`config.mk`:
```
export PLATFORM = asap7
export DESIGN_NAME = led_chain_receiver
export DESIGN_NICKNAME = d
export VERILOG_FILES = /design/src/rtl/led_rx_pkg.sv /design/src/rtl/led_rx_edge_sync.sv /design/src/rtl/led_chain_receiver.sv
export SDC_FILE = /design/constraint.sdc
export NUM_CORES = 1
export LEC_CHECK = 0
export ABC_AREA = 1
export BUFFER_PORTS_ARGS = -buffer_cell BUFx2_ASAP7_75t_R
export CORE_MARGIN = 1.5
export CORE_UTILIZATION = 45
export CORNER = BC
export CTS_BUF_LIST = BUFx8_ASAP7_75t_R
export DETAILED_ROUTE_END_ITERATION = 7
export PLACE_DENSITY = 0.59
export RECOVER_POWER = 100
export SYNTH_ARGS = -nofsm -noshare
export SYNTH_HDL_FRONTEND = slang
export SYNTH_HIERARCHICAL = 1
export SYNTH_MINIMUM_KEEP_SIZE = 0
export SYNTH_SLANG_ARGS = --single-unit
```
`constraint.sdc`:
```
# times in ps, capacitances in fF
create_clock -name clock -period 1220 [get_ports clock]
set_clock_uncertainty 15 [all_clocks]
set_input_delay 61 -clock clock [delete_from_list [all_inputs] [get_ports clock]]
set_output_delay 61 -clock clock [all_outputs]
set_load 10 [all_outputs]
```
`src/rtl/led_rx_pkg.sv`:
```
// Shared constants for the LED chain receiver.
// Frame sizes, mode encodings and the bit counter width helper.
package led_rx_pkg;

  localparam int DEF_CHANNELS = 16;
  localparam int DEF_GS_BITS  = 12;
  localparam int DEF_DC_BITS  = 6;

  localparam int GS_FRAME_BITS = DEF_CHANNELS * DEF_GS_BITS;
  localparam int DC_FRAME_BITS = DEF_CHANNELS * DEF_DC_BITS;

  typedef enum logic {
    GS_MODE = 1'b0,
    DC_MODE = 1'b1
  } led_mode_e;

  function automatic int cnt_width(int ch, int gs);
    return $clog2(ch * gs) + 1;
  endfunction

endpackage

```
`src/rtl/led_rx_edge_sync.sv`:
```
// Multi-flop synchroniser with rising-edge detect on the synced level.
// STAGES must be at least 2.
module led_rx_edge_sync #(
  parameter int STAGES = 2
) (
  input  logic clock,
  input  logic rst_n,
  input  logic d,
  output logic q,
  output logic rise
);

  logic [STAGES-1:0] sync;
  logic              prev;

  always_ff @(posedge clock or negedge rst_n) begin
    if (!rst_n) begin
      sync <= '0;
      prev <= 1'b0;
    end else begin
      sync <= {sync[STAGES-2:0], d};
      prev <= sync[STAGES-1];
    end
  end

  assign q    = sync[STAGES-1];
  assign rise = q & ~prev;

endmodule

```
`src/rtl/led_chain_receiver.sv`:
```
// Receive-side model of one LED driver chip: GS/DC deserialise + latch.
// Optional PWM output model enabled with LED_RX_PWM_OUT_EN.
module led_chain_receiver
  import led_rx_pkg::*;
#(
  parameter int CHANNELS    = DEF_CHANNELS,
  parameter int GS_BITS     = DEF_GS_BITS,
  parameter int DC_BITS     = DEF_DC_BITS,
  parameter int SYNC_STAGES = 2
) (
  input  logic clock,
  input  logic reset_n,
  input  logic led_sclk,
  input  logic led_sin,
  input  logic led_mode,
  input  logic led_xlat,
  input  logic led_blank,
  input  logic led_gsclk,
  input  logic [$clog2(CHANNELS)-1:0] rd_addr,
  output logic [GS_BITS-1:0] rd_gs,
  output logic [DC_BITS-1:0] rd_dc,
  output logic frame_pulse,
  output logic frame_error,
  output logic frame_mode,
`ifdef LED_RX_PWM_OUT_EN
  output logic [cnt_width(CHANNELS, GS_BITS)-1:0] bit_count,
  output logic [CHANNELS-1:0] pwm_out
`else
  output logic [cnt_width(CHANNELS, GS_BITS)-1:0] bit_count
`endif
);

  localparam int AW     = $clog2(CHANNELS);
  localparam int CW     = cnt_width(CHANNELS, GS_BITS);
  localparam int GS_LEN = CHANNELS * GS_BITS;
  localparam int DC_LEN = CHANNELS * DC_BITS;

  logic [1:0] rst_pipe;
  logic       rst_n;

  always_ff @(posedge clock or negedge reset_n) begin
    if (!reset_n) rst_pipe <= 2'b00;
    else          rst_pipe <= {rst_pipe[0], 1'b1};
  end

  assign rst_n = rst_pipe[1];

  logic sclk_s, sclk_rise;
  logic sin_s, sin_rise;
  logic mode_s, mode_rise;
  logic xlat_s, xlat_rise;

  led_rx_edge_sync #(.STAGES(SYNC_STAGES)) u_sclk (
    .clock(clock), .rst_n(rst_n), .d(led_sclk),
    .q(sclk_s), .rise(sclk_rise)
  );

  led_rx_edge_sync #(.STAGES(SYNC_STAGES)) u_sin (
    .clock(clock), .rst_n(rst_n), .d(led_sin),
    .q(sin_s), .rise(sin_rise)
  );

  led_rx_edge_sync #(.STAGES(SYNC_STAGES)) u_mode (
    .clock(clock), .rst_n(rst_n), .d(led_mode),
    .q(mode_s), .rise(mode_rise)
  );

  led_rx_edge_sync #(.STAGES(SYNC_STAGES)) u_xlat (
    .clock(clock), .rst_n(rst_n), .d(led_xlat),
    .q(xlat_s), .rise(xlat_rise)
  );

  logic [GS_LEN-1:0] sr, sr_nx;
  logic [CW-1:0]     cnt_nx;
  logic [GS_LEN-1:0] gs_bank;
  logic [DC_LEN-1:0] dc_bank;

  // Shift is resolved first so a same-cycle sclk bit joins the latch.
  always_comb begin
    sr_nx  = sr;
    cnt_nx = bit_count;
    if (sclk_rise) begin
      sr_nx = {sr[GS_LEN-2:0], sin_s};
      if (!(&bit_count)) cnt_nx = bit_count + 1'b1;
    end
  end

  always_ff @(posedge clock or negedge rst_n) begin
    if (!rst_n) begin
      sr          <= '0;
      bit_count   <= '0;
      gs_bank     <= '0;
      dc_bank     <= '0;
      frame_pulse <= 1'b0;
      frame_error <= 1'b0;
      frame_mode  <= 1'b0;
    end else begin
      sr          <= sr_nx;
      bit_count   <= cnt_nx;
      frame_pulse <= 1'b0;
      frame_error <= 1'b0;
      if (xlat_rise) begin
        bit_count  <= '0;
        frame_mode <= mode_s;
        if (mode_s == DC_MODE) begin
          if (cnt_nx == CW'(DC_LEN)) begin
            dc_bank     <= sr_nx[DC_LEN-1:0];
            frame_pulse <= 1'b1;
          end else begin
            frame_error <= 1'b1;
          end
        end else begin
          if (cnt_nx == CW'(GS_LEN)) begin
            gs_bank     <= sr_nx;
            frame_pulse <= 1'b1;
          end else begin
            frame_error <= 1'b1;
          end
        end
      end
    end
  end

  always_ff @(posedge clock or negedge rst_n) begin
    if (!rst_n) begin
      rd_gs <= '0;
      rd_dc <= '0;
    end else if ({1'b0, rd_addr} < (AW+1)'(CHANNELS)) begin
      rd_gs <= gs_bank[rd_addr*GS_BITS +: GS_BITS];
      rd_dc <= dc_bank[rd_addr*DC_BITS +: DC_BITS];
    end else begin
      rd_gs <= '0;
      rd_dc <= '0;
    end
  end

`ifdef LED_RX_PWM_OUT_EN
  logic gsclk_s, gsclk_rise;
  logic blank_s, blank_rise;
  logic [GS_BITS-1:0] pwm_cnt;

  led_rx_edge_sync #(.STAGES(SYNC_STAGES)) u_gsclk (
    .clock(clock), .rst_n(rst_n), .d(led_gsclk),
    .q(gsclk_s), .rise(gsclk_rise)
  );

  led_rx_edge_sync #(.STAGES(SYNC_STAGES)) u_blank (
    .clock(clock), .rst_n(rst_n), .d(led_blank),
    .q(blank_s), .rise(blank_rise)
  );

  always_ff @(posedge clock or negedge rst_n) begin
    if (!rst_n) begin
      pwm_cnt <= '0;
      pwm_out <= '0;
    end else if (blank_s) begin
      pwm_cnt <= '0;
      pwm_out <= '0;
    end else begin
      if (gsclk_rise && !(&pwm_cnt)) pwm_cnt <= pwm_cnt + 1'b1;
      for (int i = 0; i < CHANNELS; i++)
        pwm_out[i] <= pwm_cnt < gs_bank[i*GS_BITS +: GS_BITS];
    end
  end

  logic unused_sig;
  assign unused_sig = ^{sclk_s, sin_rise, mode_rise, xlat_s,
                        gsclk_s, blank_rise};
`else
  logic unused_sig;
  assign unused_sig = ^{sclk_s, sin_rise, mode_rise, xlat_s,
                        led_gsclk, led_blank};
`endif

endmodule

```
Yosys cells after proc, flatten, opt, wreduce, memory -nomap -nowiden
Cells that the tools add are included.

Shift operators: 2. Multiply operators: 2. Add/subtract/negate cells: 1. Reductions and logical operators: 3. Equal/unequal tests: 2. Multiplexer cells: 12. Bitwise operators: 5.

Operators with widths (count): 192-bit 2-to-1 mux (1); 192-bit by 9-bit variable part select with 12-bit output (1); 96-bit by 8-bit variable part select with 6-bit output (1); 9-bit 2-to-1 mux (3); 4-bit by 2-bit multiplier with 6-bit output, second input constant (2); 9-bit by 1-bit adder with 9-bit output, second input constant (1); 9-bit by 7-bit equality test with 1-bit output, second input constant (1); 9-bit by 8-bit equality test with 1-bit output, second input constant (1); 9-bit AND reduction (1); 1-bit 2-to-1 mux (8); 3-bit AND reduction (2); 1-bit inverter (3); 1-bit AND (2).

Output and inout bits: 30. Input port bits: 12. Register bits: 522. Logic and storage cells: 43.

Longest topological paths before layout
Gate-level depths: netlist (run 1).

Word-level depth: 7. Depth in mapped cells: 15. Depth with buffers taken out: 12.

Hierarchy
The synthesis (run 1) kept the hierarchy.

Modules (own cells, without submodules): led_chain_receiver (seq. area each 194.089 um^2, cells an instance 2793, instances 1, area each 414.407 um^2); led_rx_edge_sync (seq. area each 1.137 um^2, cells an instance 8, instances 4, area each 1.487 um^2).

Worst setup path before layout (run 1)
OpenSTA, ideal clock, no wires.

Kind: register -> register. Start point: register bit_count[8]. End point: register frame_pulse. Path slack: 916.6 ps. Data required time: 1190.3 ps. Data arrival time: 273.7 ps. Path buffers: 2. Clock period less this slack: 303.4 ps. Stages on the path, launching flop included: 10. Library setup time: 14.7 ps. Cell sequence: DFFASRHQNx1 INVx1 NAND3x1 OAI21x1 XOR2x2 OAI21x1 NOR3x1 BUFx3 BUFx2 OA21x2.

Longest elaborated chain between the ends: 7. Elaborated cells between the ends (all ways): 10. Those cells by class: add/sub: 1; eq/ne: 2; mux: 6; reduce/logical: 1.

RTL lines: from (decl) (line led_chain_receiver.sv:29) `output logic [cnt_width(CHANNELS, GS_BITS)-1:0] bit_count`; from (signal assigned) (line led_chain_receiver.sv:99) `bit_count <= cnt_nx;`; 9-bit by 1-bit adder with 9-bit output or 9-bit AND reduction (tied branches) (line led_chain_receiver.sv:84) `if (!(&bit_count)) cnt_nx = bit_count + 1'b1;`; 9-bit 2-to-1 mux (line led_chain_receiver.sv:84); 9-bit 2-to-1 mux (*) (line led_chain_receiver.sv:82) `if (sclk_rise) begin`; 9-bit by 8-bit equality test with 1-bit output or 9-bit by 7-bit equality test with 1-bit output (tied branches) (line led_chain_receiver.sv:113, led_chain_receiver.sv:106); 1-bit 2-to-1 mux, on equally long branches (line led_chain_receiver.sv:113, led_chain_receiver.sv:106); 1-bit 2-to-1 mux (*) (line led_chain_receiver.sv:105) `if (mode_s == DC_MODE) begin`; 1-bit 2-to-1 mux (*) (line led_chain_receiver.sv:102) `if (xlat_rise) begin`; to (signal assigned) (line led_chain_receiver.sv:100) `frame_pulse <= 1'b0;`; to (signal assigned) (line led_chain_receiver.sv:108) `frame_pulse <= 1'b1;`; to (signal assigned) (line led_chain_receiver.sv:115) `frame_pulse <= 1'b1;`; to (decl) (line led_chain_receiver.sv:22) `output logic frame_pulse,`.

Every way passes the cells marked *; elsewhere a longest branch is shown, timed or not. A chain may end at the register's enable or synchronous reset.

Worst setup path in the final report (run 1)
Start point: register u_xlat.sync[1]. End point: register dc_bank[10].

Longest elaborated chain between the ends: 2.

RTL lines: from (decl) (line led_rx_edge_sync.sv:13) `logic [STAGES-1:0] sync;`; from (signal assigned) (line led_rx_edge_sync.sv:21) `sync <= {sync[STAGES-2:0], d};`; 1-bit AND (line led_rx_edge_sync.sv:27) `assign rise = q & ~prev;`; net xlat_rise (line led_chain_receiver.sv:51) `logic xlat_s, xlat_rise;`; 3-bit AND reduction (no source line); to (signal assigned) (line led_chain_receiver.sv:107) `dc_bank <= sr_nx[DC_LEN-1:0];`; to (decl) (line led_chain_receiver.sv:76) `logic [DC_LEN-1:0] dc_bank;`.

The timed path passes the listed nets, and every way through them passes these cells.

==> results of run 1 <==
## registers in the layout, summed over array words and instances (netlist names), 2 cells and up
signal / flops
bit_count: 9
dc_bank: 96
gs_bank: 192
rd_dc: 6
rd_gs: 12
rst_pipe: 2
sr: 192
u_mode/sync: 2
u_sclk/sync: 2
u_sin/sync: 2
u_xlat/sync: 2
## layout by cell type, fill, tap and decap left out, drive strengths merged
| cell type | n |
|---|---|
| AND2 | 187 |
| AND3 | 16 |
| AO21 | 250 |
| AO22 | 14 |
| AO221 | 26 |
| AO32 | 4 |
| AOI21 | 185 |
| BUF | 168 |
| DFFASRHQN | 522 |
| INV | 387 |
| NAND2 | 343 |
| NAND3 | 293 |
| NOR2 | 63 |
| NOR3 | 2 |
| OA21 | 36 |
| OAI21 | 294 |
| TIEHI | 523 |
| XOR2 | 3 |
## critical path: stages, from the launching register on
cell and delay, ps:
DFFASRHQNx1 50, NOR2x2 15, INVx1 126, BUFx2 96, BUFx2 120, OAI21x1 16, NAND2x1 19
## repair_timing
item | in CTS | in global routing
hold endpoints to repair | 6 | 0
endpoints found under the setup margin | 0 | 0
hold buffers | 16 | 0
gates resized for setup | 0 | 0
setup buffers | 0 | 0
## routing by layer
metal	share of wire	vias to the layer above
M4	0.078	124
M2	0.40	16000
M6	0	0
M7	0	-
M1	-	9491
M3	0.51	1295
M5	0.017	2
## report_power, final
group	internal (uW)	switching, uW
clock network	293	246
registers	533	40.7
logic	68.2	171
## worst min-delay path by stage
| stage | slack (ps) | cells past startpoint | endpoint |
|---|---|---|---|
| 2_1_floorplan | 16 | 1 | rst_pipe[1] |
| 3_3_place_gp | 17 | 1 | u_mode/sync[1] |
| 3_5_place_dp | 16 | 1 | u_xlat/sync[1] |
| 4_1_cts | 2 | 4 | u_mode/sync[0] |
| 5_1_grt | 3 | 4 | u_xlat/sync[0] |
| 6_report | 10 | 4 | u_xlat/sync[0] |
## layout make-up
type / instances / share of cell area
Timing Repair Buffer: 91 / 0.0162
Clock buffer: 77 / 0.0295
Multi-Input combinational cell: 1716 / 0.414
Clock inverter: 38 / 0.00441
Sequential cell: 522 / 0.434
Tie cell: 523 / 0.0502
Tap cell: 281 / 0.0180
Inverter: 349 / 0.0338
## stage by stage
| step | power (uW) | instances | utilization |
|---|---|---|---|
| after floorplan | 800 | 3337 | - |
| after global placement | 817 | 3464 | 0.478 |
| after detailed placement | 819 | 3464 | 0.478 |
| final | 1350 | 3597 | 0.495 |
| after global routing | 1390 | 3597 | 0.495 |
| after CTS | 1350 | 3595 | 0.496 |
==> reports/metrics.cfg, run 1 <==
[critical_path]
worstSetupEndpoint=dc_bank[10]
r2r_end=dc_bank[10]
r2r_start=u_xlat/sync[1]
rrSetupSlack_ps=573
critPathMaxFanout=73
arrival_ps=686
required_ps=1258
crit_start=u_xlat/sync[1]
critical_path.startpoint_type=register
critPathKind=reg2reg
critPathCaptureType=register
r2r_cells=6

[yosys]
syn_area_per_cell_um2=0.149
ys_warn_count=36
synth_cells=2819
netlist_area_um2=419

[floorplanning]
die_w_um=33.5
core_um2=921
rows=112
pin_count=42
initial_utilization=0.455
die_h_um=33.5
dieArea_um2=1120

[power]
p_per_area_nw_per_um2=2970
vdd_drop_max_mv=0.859
leakage_uw=0.216

[routing]
viasPerCell=7.47
totalWireLength_mm=9.39
dr_wl_m4_um=728
drc=0
ant_nets=0
vias=26900
m2Wirelength_mm=3.74
first_pass_iters=5
m3_length_mm=4.76
dr.first_iter.drc_count=561
routedWlPerCell_um=2.61

[cells_and_area]
stdcell_area_um2=456
multiInputGateArea_um2=189
syn2layout_area_growth_pct=8.80
layout.nets=3281
seqCellArea_um2=198
nFillCells=4631
num_antenna_cells=0
layout-drive-gt1-share=0.127

[global_route]
use_m2=0.245
grt.overflow.total=0
grt_use_m4=0.0194
busiest_layer=M2
grt_use_total=0.101
grt_pass1_wl_mm=14.4
first_global_vias=25200
grt_max_degree=122
grt_util_m3=0.210

[worst_hold_path]
min_from=led_xlat
hold_path.class=in2reg

[clock_network]
clk_latency_ps=71
cts.sinks=522
numCtsBuffers=66
path_clk_slew_ps=11
cts_root_buf=BUFx8
cts_tree=done
ctsLongestPathBuffers=3
cts-htree-levels=3

[sta]
clock.fmax_ghz=1.55
post-route-min-period_ps=647
finalCritPeriodShare=0.531
worstMarginPinSlew_ps=513
final-hold-violation-count=0
rsz0062_at_grt=no
finalWorstSetupSlack_ps=573
tns_ps=0
max-slew-margin-rel=-0.602
setup_viol=0
drv_slew=1097
fin_hold_ws_ps=10.3

[outcome]
status=complete, but fails checks
violations=capacitance limit, slew limit

[placed_design]
place.gp.congestion=0.544
pre_cts_ws_ps=774
detailed_place_hpwl_mm=5.42
placed_cell_area_um2=440
port_buffers=39

[flow_run]
maxCapViolations=13

Power figures use the tool's default switching activity.
==> inputs of run 2 (changes only) <==
Settings changed: PLACE_DENSITY 0.59 to 0.61.
Clock period 1220 ps to 539 ps, I/O delays scaled along.
==> reports/metrics.cfg, run 2 (synthesis gave the netlist of run 1 again) <==
[outcome]
status=complete, but fails checks
violations=capacitance limit, slew limit

[placed_design]
dp.cells=3494
port_buffers=39
place.gp.congestion=0.569
detailed_place_hpwl_mm=5.66
pre_cts_ws_ps=116

[sta]
finalWorstSetupSlack_ps=65.8
drv_slew=360
clock.fmax_ghz=2.11
final-hold-violation-count=0
rsz0062_at_grt=no
fin_hold_ws_ps=12.6
setup_viol=0
finalCritPeriodShare=0.878
post-route-min-period_ps=473
worstMarginPinSlew_ps=546
tns_ps=0
max-slew-margin-rel=-0.707

[routing]
routedWlPerCell_um=2.58
dr_wl_m4_um=793
m3_length_mm=4.78
first_pass_iters=4
dr.first_iter.drc_count=539
totalWireLength_mm=9.42
viasPerCell=7.50
m2Wirelength_mm=3.67
drc=0
vias=27400
ant_nets=0

[floorplanning]
die_h_um=33.5
initial_utilization=0.455
die_w_um=33.5
core_um2=921
dieArea_um2=1120
rows=112
pin_count=42

[cells_and_area]
largest_registers=gs_bank (192), sr (192), dc_bank (96)
nFillCells=4691
layout.nets=3331
final_common_cell=TIEHIx1
final_cells=3647
layout_common_cells=523 x TIEHIx1, 522 x DFFASRHQNx1, 366 x INVx1
layout-drive-gt1-share=0.139
num_antenna_cells=0
post-route-util=0.501
syn2layout_area_growth_pct=10.1

[clock_network]
cts_root_buf=BUFx8
ctsLongestPathBuffers=3
clk_latency_ps=70
cts_tree=done
path_clk_slew_ps=11
numCtsBuffers=66
cts.sinks=522
cts-htree-levels=3

[worst_hold_path]
hold_path.class=in2reg

[global_route]
grt_use_total=0.101
grt_pass1_wl_mm=14.4
grt.overflow.total=0
first_global_vias=25400
grt_max_degree=108

[critical_path]
cp_top_family=buffers and inverters
critPathCaptureType=register
arrival_ps=512
crit_slowest_cell=INVx1
cp_num_buf_inv=4
critPathMaxFanout=72
required_ps=577
critPathKind=in2reg
slowest_delay_ps=220
crit_chain=BUFx2, INVx1, BUFx6f, AO21x1, AO21x1, NAND2x1, OA21x2, BUFx2, AO22x1
critical_path.startpoint_type=input pin

[power]
p_comb_frac=0.180
p_seq_frac=0.424
switching_share=0.336
leakage_uw=0.222
vdd_drop_max_mv=2.07
clkPwrFrac=0.396
p_int_uw=2040
p_per_area_nw_per_um2=6650
switching_power_uw=1030

[flow_run]
maxCapViolations=3

## run 2: cell types whose count changed in the layout (fill, tap and decap cells not counted), moves of 2 or more
cell,delta
NAND2x2,+2
INVx2,-5
BUFx6f,+22
NAND2x1,-2
BUFx3,+7
INVx1,+3
BUFx2,+21
## run 2: timing repair
action / 4_1_cts / 5_1_grt
resized for setup: 0 / 0
setup buffers: 0 / 0
hold endpoints to repair: 20 / 0
hold buffers: 37 / 0
endpoints found under the setup margin: 0 / 0
## run 2: path summary, 6_finish.rpt
check / start / end / slack (ps) / cells after the start
hold / removal: led_xlat / u_xlat/sync[0] / 13 / 7
max in group asynchronous: rst_pipe[1] / dc_bank[28] / 79 / 2
setup / recovery: rd_addr[0] / rd_gs[9] / 66 / 9
hold reg to reg: u_sin/sync[0] / u_sin/sync[1] / 16 / 1
setup reg to reg: u_sclk/sync[1] / gs_bank[165] / 70 / 9
min in group asynchronous: reset_n / rst_pipe[0] / 13 / 8
## run 2: through the flow
step	cell area [um2]	total power (uW)
detailed placement	444	1860
global route	462	3160
finish	462	3070
global placement	444	1850
floorplan	442	1780
CTS	462	3070
## run 2: power by group through the flow
stage          clock [uW]  combinational (uW)  sequential [uW]
6_report             1220                 552             1300
5_1_grt              1280                 577             1310
4_1_cts              1230                 547             1300
3_5_place_dp            0                 539             1320
3_3_place_gp            0                 536             1320
2_1_floorplan           0                 470             1320
## run 2: layout make-up
cell class,instances,area [um2],area share
clock buffer,78,13.6,0.0296
clock inverter,37,1.90,0.00411
inverter,349,15.4,0.0335
multi-input combinational,1716,189,0.409
sequential,522,198,0.429
tap,281,8.19,0.0178
tie,523,22.9,0.0496
timing repair buffer,141,12.7,0.0276
## run 2: metal layers
layer / track usage / up-vias / part of all wire
M1: - / 9591 / -
M2: 0.248 / 16100 / 0.39
M3: 0.209 / 1492 / 0.51
M4: 0.0185 / 154 / 0.084
M5: 0.0161 / 0 / 0.019
M6: 0 / 0 / 0
M7: 0 / - / 0
## run 2: tightest hold or removal path: cells and delay by family
| family | cells | cell delay (ps) |
|---|---|---|
| buf+inv | 7 | 82 |
==> inputs of run 3 (changes only) <==
Settings changed: CTS_BUF_LIST BUFx8_ASAP7_75t_R to unset, RECOVER_POWER 100 to 50, SLEW_MARGIN set to 25.
==> reports/metrics.cfg, run 3 (synthesis gave the netlist of run 1 again) <==
[floorplanning]
rows=112
initial_utilization=0.455
core_um2=921
die_w_um=33.5
dieArea_um2=1120
die_h_um=33.5
pin_count=42

[power]
p_per_area_nw_per_um2=6470
leakage_uw=0.224
vdd_drop_max_mv=2.94

[sta]
max-slew-margin-rel=-0.694
setup_viol=0
finalCritPeriodShare=0.860
tns_ps=0
finalWorstSetupSlack_ps=75.3
final-hold-violation-count=0
rsz0062_at_grt=no
fin_hold_ws_ps=8.06
clock.fmax_ghz=2.16
drv_slew=255
worstMarginPinSlew_ps=542
post-route-min-period_ps=464

[cells_and_area]
post-route-util=0.500
final_common_cell=TIEHIx1
layout-drive-gt1-share=0.135
num_antenna_cells=0
layout_common_cells=523 x TIEHIx1, 522 x DFFASRHQNx1, 341 x NAND2x1
layout.nets=3306
largest_registers=gs_bank (192), sr (192), dc_bank (96)
syn2layout_area_growth_pct=9.87

[critical_path]
cp_top_family=buffers and inverters
required_ps=623
critPathKind=reg2async
critPathMaxFanout=89
slowest_delay_ps=208
arrival_ps=547
crit_chain=INVx1, BUFx2
critical_path.startpoint_type=register
cp_num_buf_inv=2
crit_slowest_cell=INVx1
critPathCaptureType=asynchronous set/reset pin

[routing]
viasPerCell=7.51
vias=27000
first_pass_iters=4
drc=0
routedWlPerCell_um=2.59
ant_nets=0
totalWireLength_mm=9.33
dr.first_iter.drc_count=630

[clock_network]
numCtsBuffers=28
cts.sinks=522
cts-htree-levels=1
path_clk_slew_ps=15
cts_root_buf=BUFx8
cts_tree=done
ctsLongestPathBuffers=3
post_cts_resized=0
postCtsSetupRepairBufs=0
clk_latency_ps=80

[placed_design]
pre_cts_ws_ps=116
place.gp.congestion=0.569
detailed_place_hpwl_mm=5.66
port_buffers=39

[outcome]
violations=capacitance limit, slew limit
status=complete, but fails checks

[global_route]
grt_use_total=0.0992
grt_pass1_wl_mm=14.4
grt_max_degree=108
grt.overflow.total=0
first_global_vias=25200

[worst_hold_path]
hold_path.class=in2reg

[flow_run]
maxCapViolations=3

run 3: stage by stage:
step                area [um2]  std cells  power (uW)
floorplan                  442       3337        1780
global placement           444       3494        1850
detailed placement         444       3494        1860
CTS                        459       3591        2990
global route               461       3597        3060
finish                     461       3597        2980
run 3: per-layer routing:
layer | vias to the layer above | global-route usage | routed length [um]
M1 | 9515 | - | -
M2 | 16000 | 0.248 | 3680
M5 | 0 | 0.00765 | 101
M7 | - | 0 | 0
M3 | 1378 | 0.212 | 4800
M6 | 0 | 0 | 0
M4 | 68 | 0.0144 | 745
run 3: timing repair:
item / 4_1_cts / 5_1_grt
setup endpoints to repair: 0 / 0
hold buffers: 45 / 0
endpoints found under the hold margin: 20 / 0
run 3: final timing paths:
kind	from	end	slack, ps	depth (start not counted)
max reg2reg	rst_pipe[1]	dc_bank[28]	75	2
max	rst_pipe[1]	dc_bank[28]	75	2
min reg2reg	u_sclk/sync[0]	u_sclk/sync[1]	12	1
min in group asynchronous	reset_n	rst_pipe[0]	14	9
min	rd_addr[3]	rd_dc[2]	8	6
max in group clock	u_sclk/sync[1]	dc_bank[35]	101	10
run 3: final cells by class:
| type | instances | area [um2] |
|---|---|---|
| Clock inverter | 7 | 0.569 |
| Tap cell | 281 | 8.19 |
| Multi-Input combinational cell | 1716 | 189 |
| Fill cell | 4650 | 460 |
| Inverter | 349 | 15.5 |
| Timing Repair Buffer | 154 | 15.0 |
| Clock buffer | 45 | 11.5 |
| Tie cell | 523 | 22.9 |
| Sequential cell | 522 | 198 |
run 3: power by group:
part	internal (uW)	total (uW)	switching (uW)
clock network	605	1130	526
logic	162	554	392
registers	1200	1290	93.5
total	1970	2980	1010
run 3: tightest hold or removal path: stages:
cell and delay (ps):
BUFx2 10, BUFx2 11, BUFx2 12, BUFx2 22, NOR2x1 12, AO22x1 14
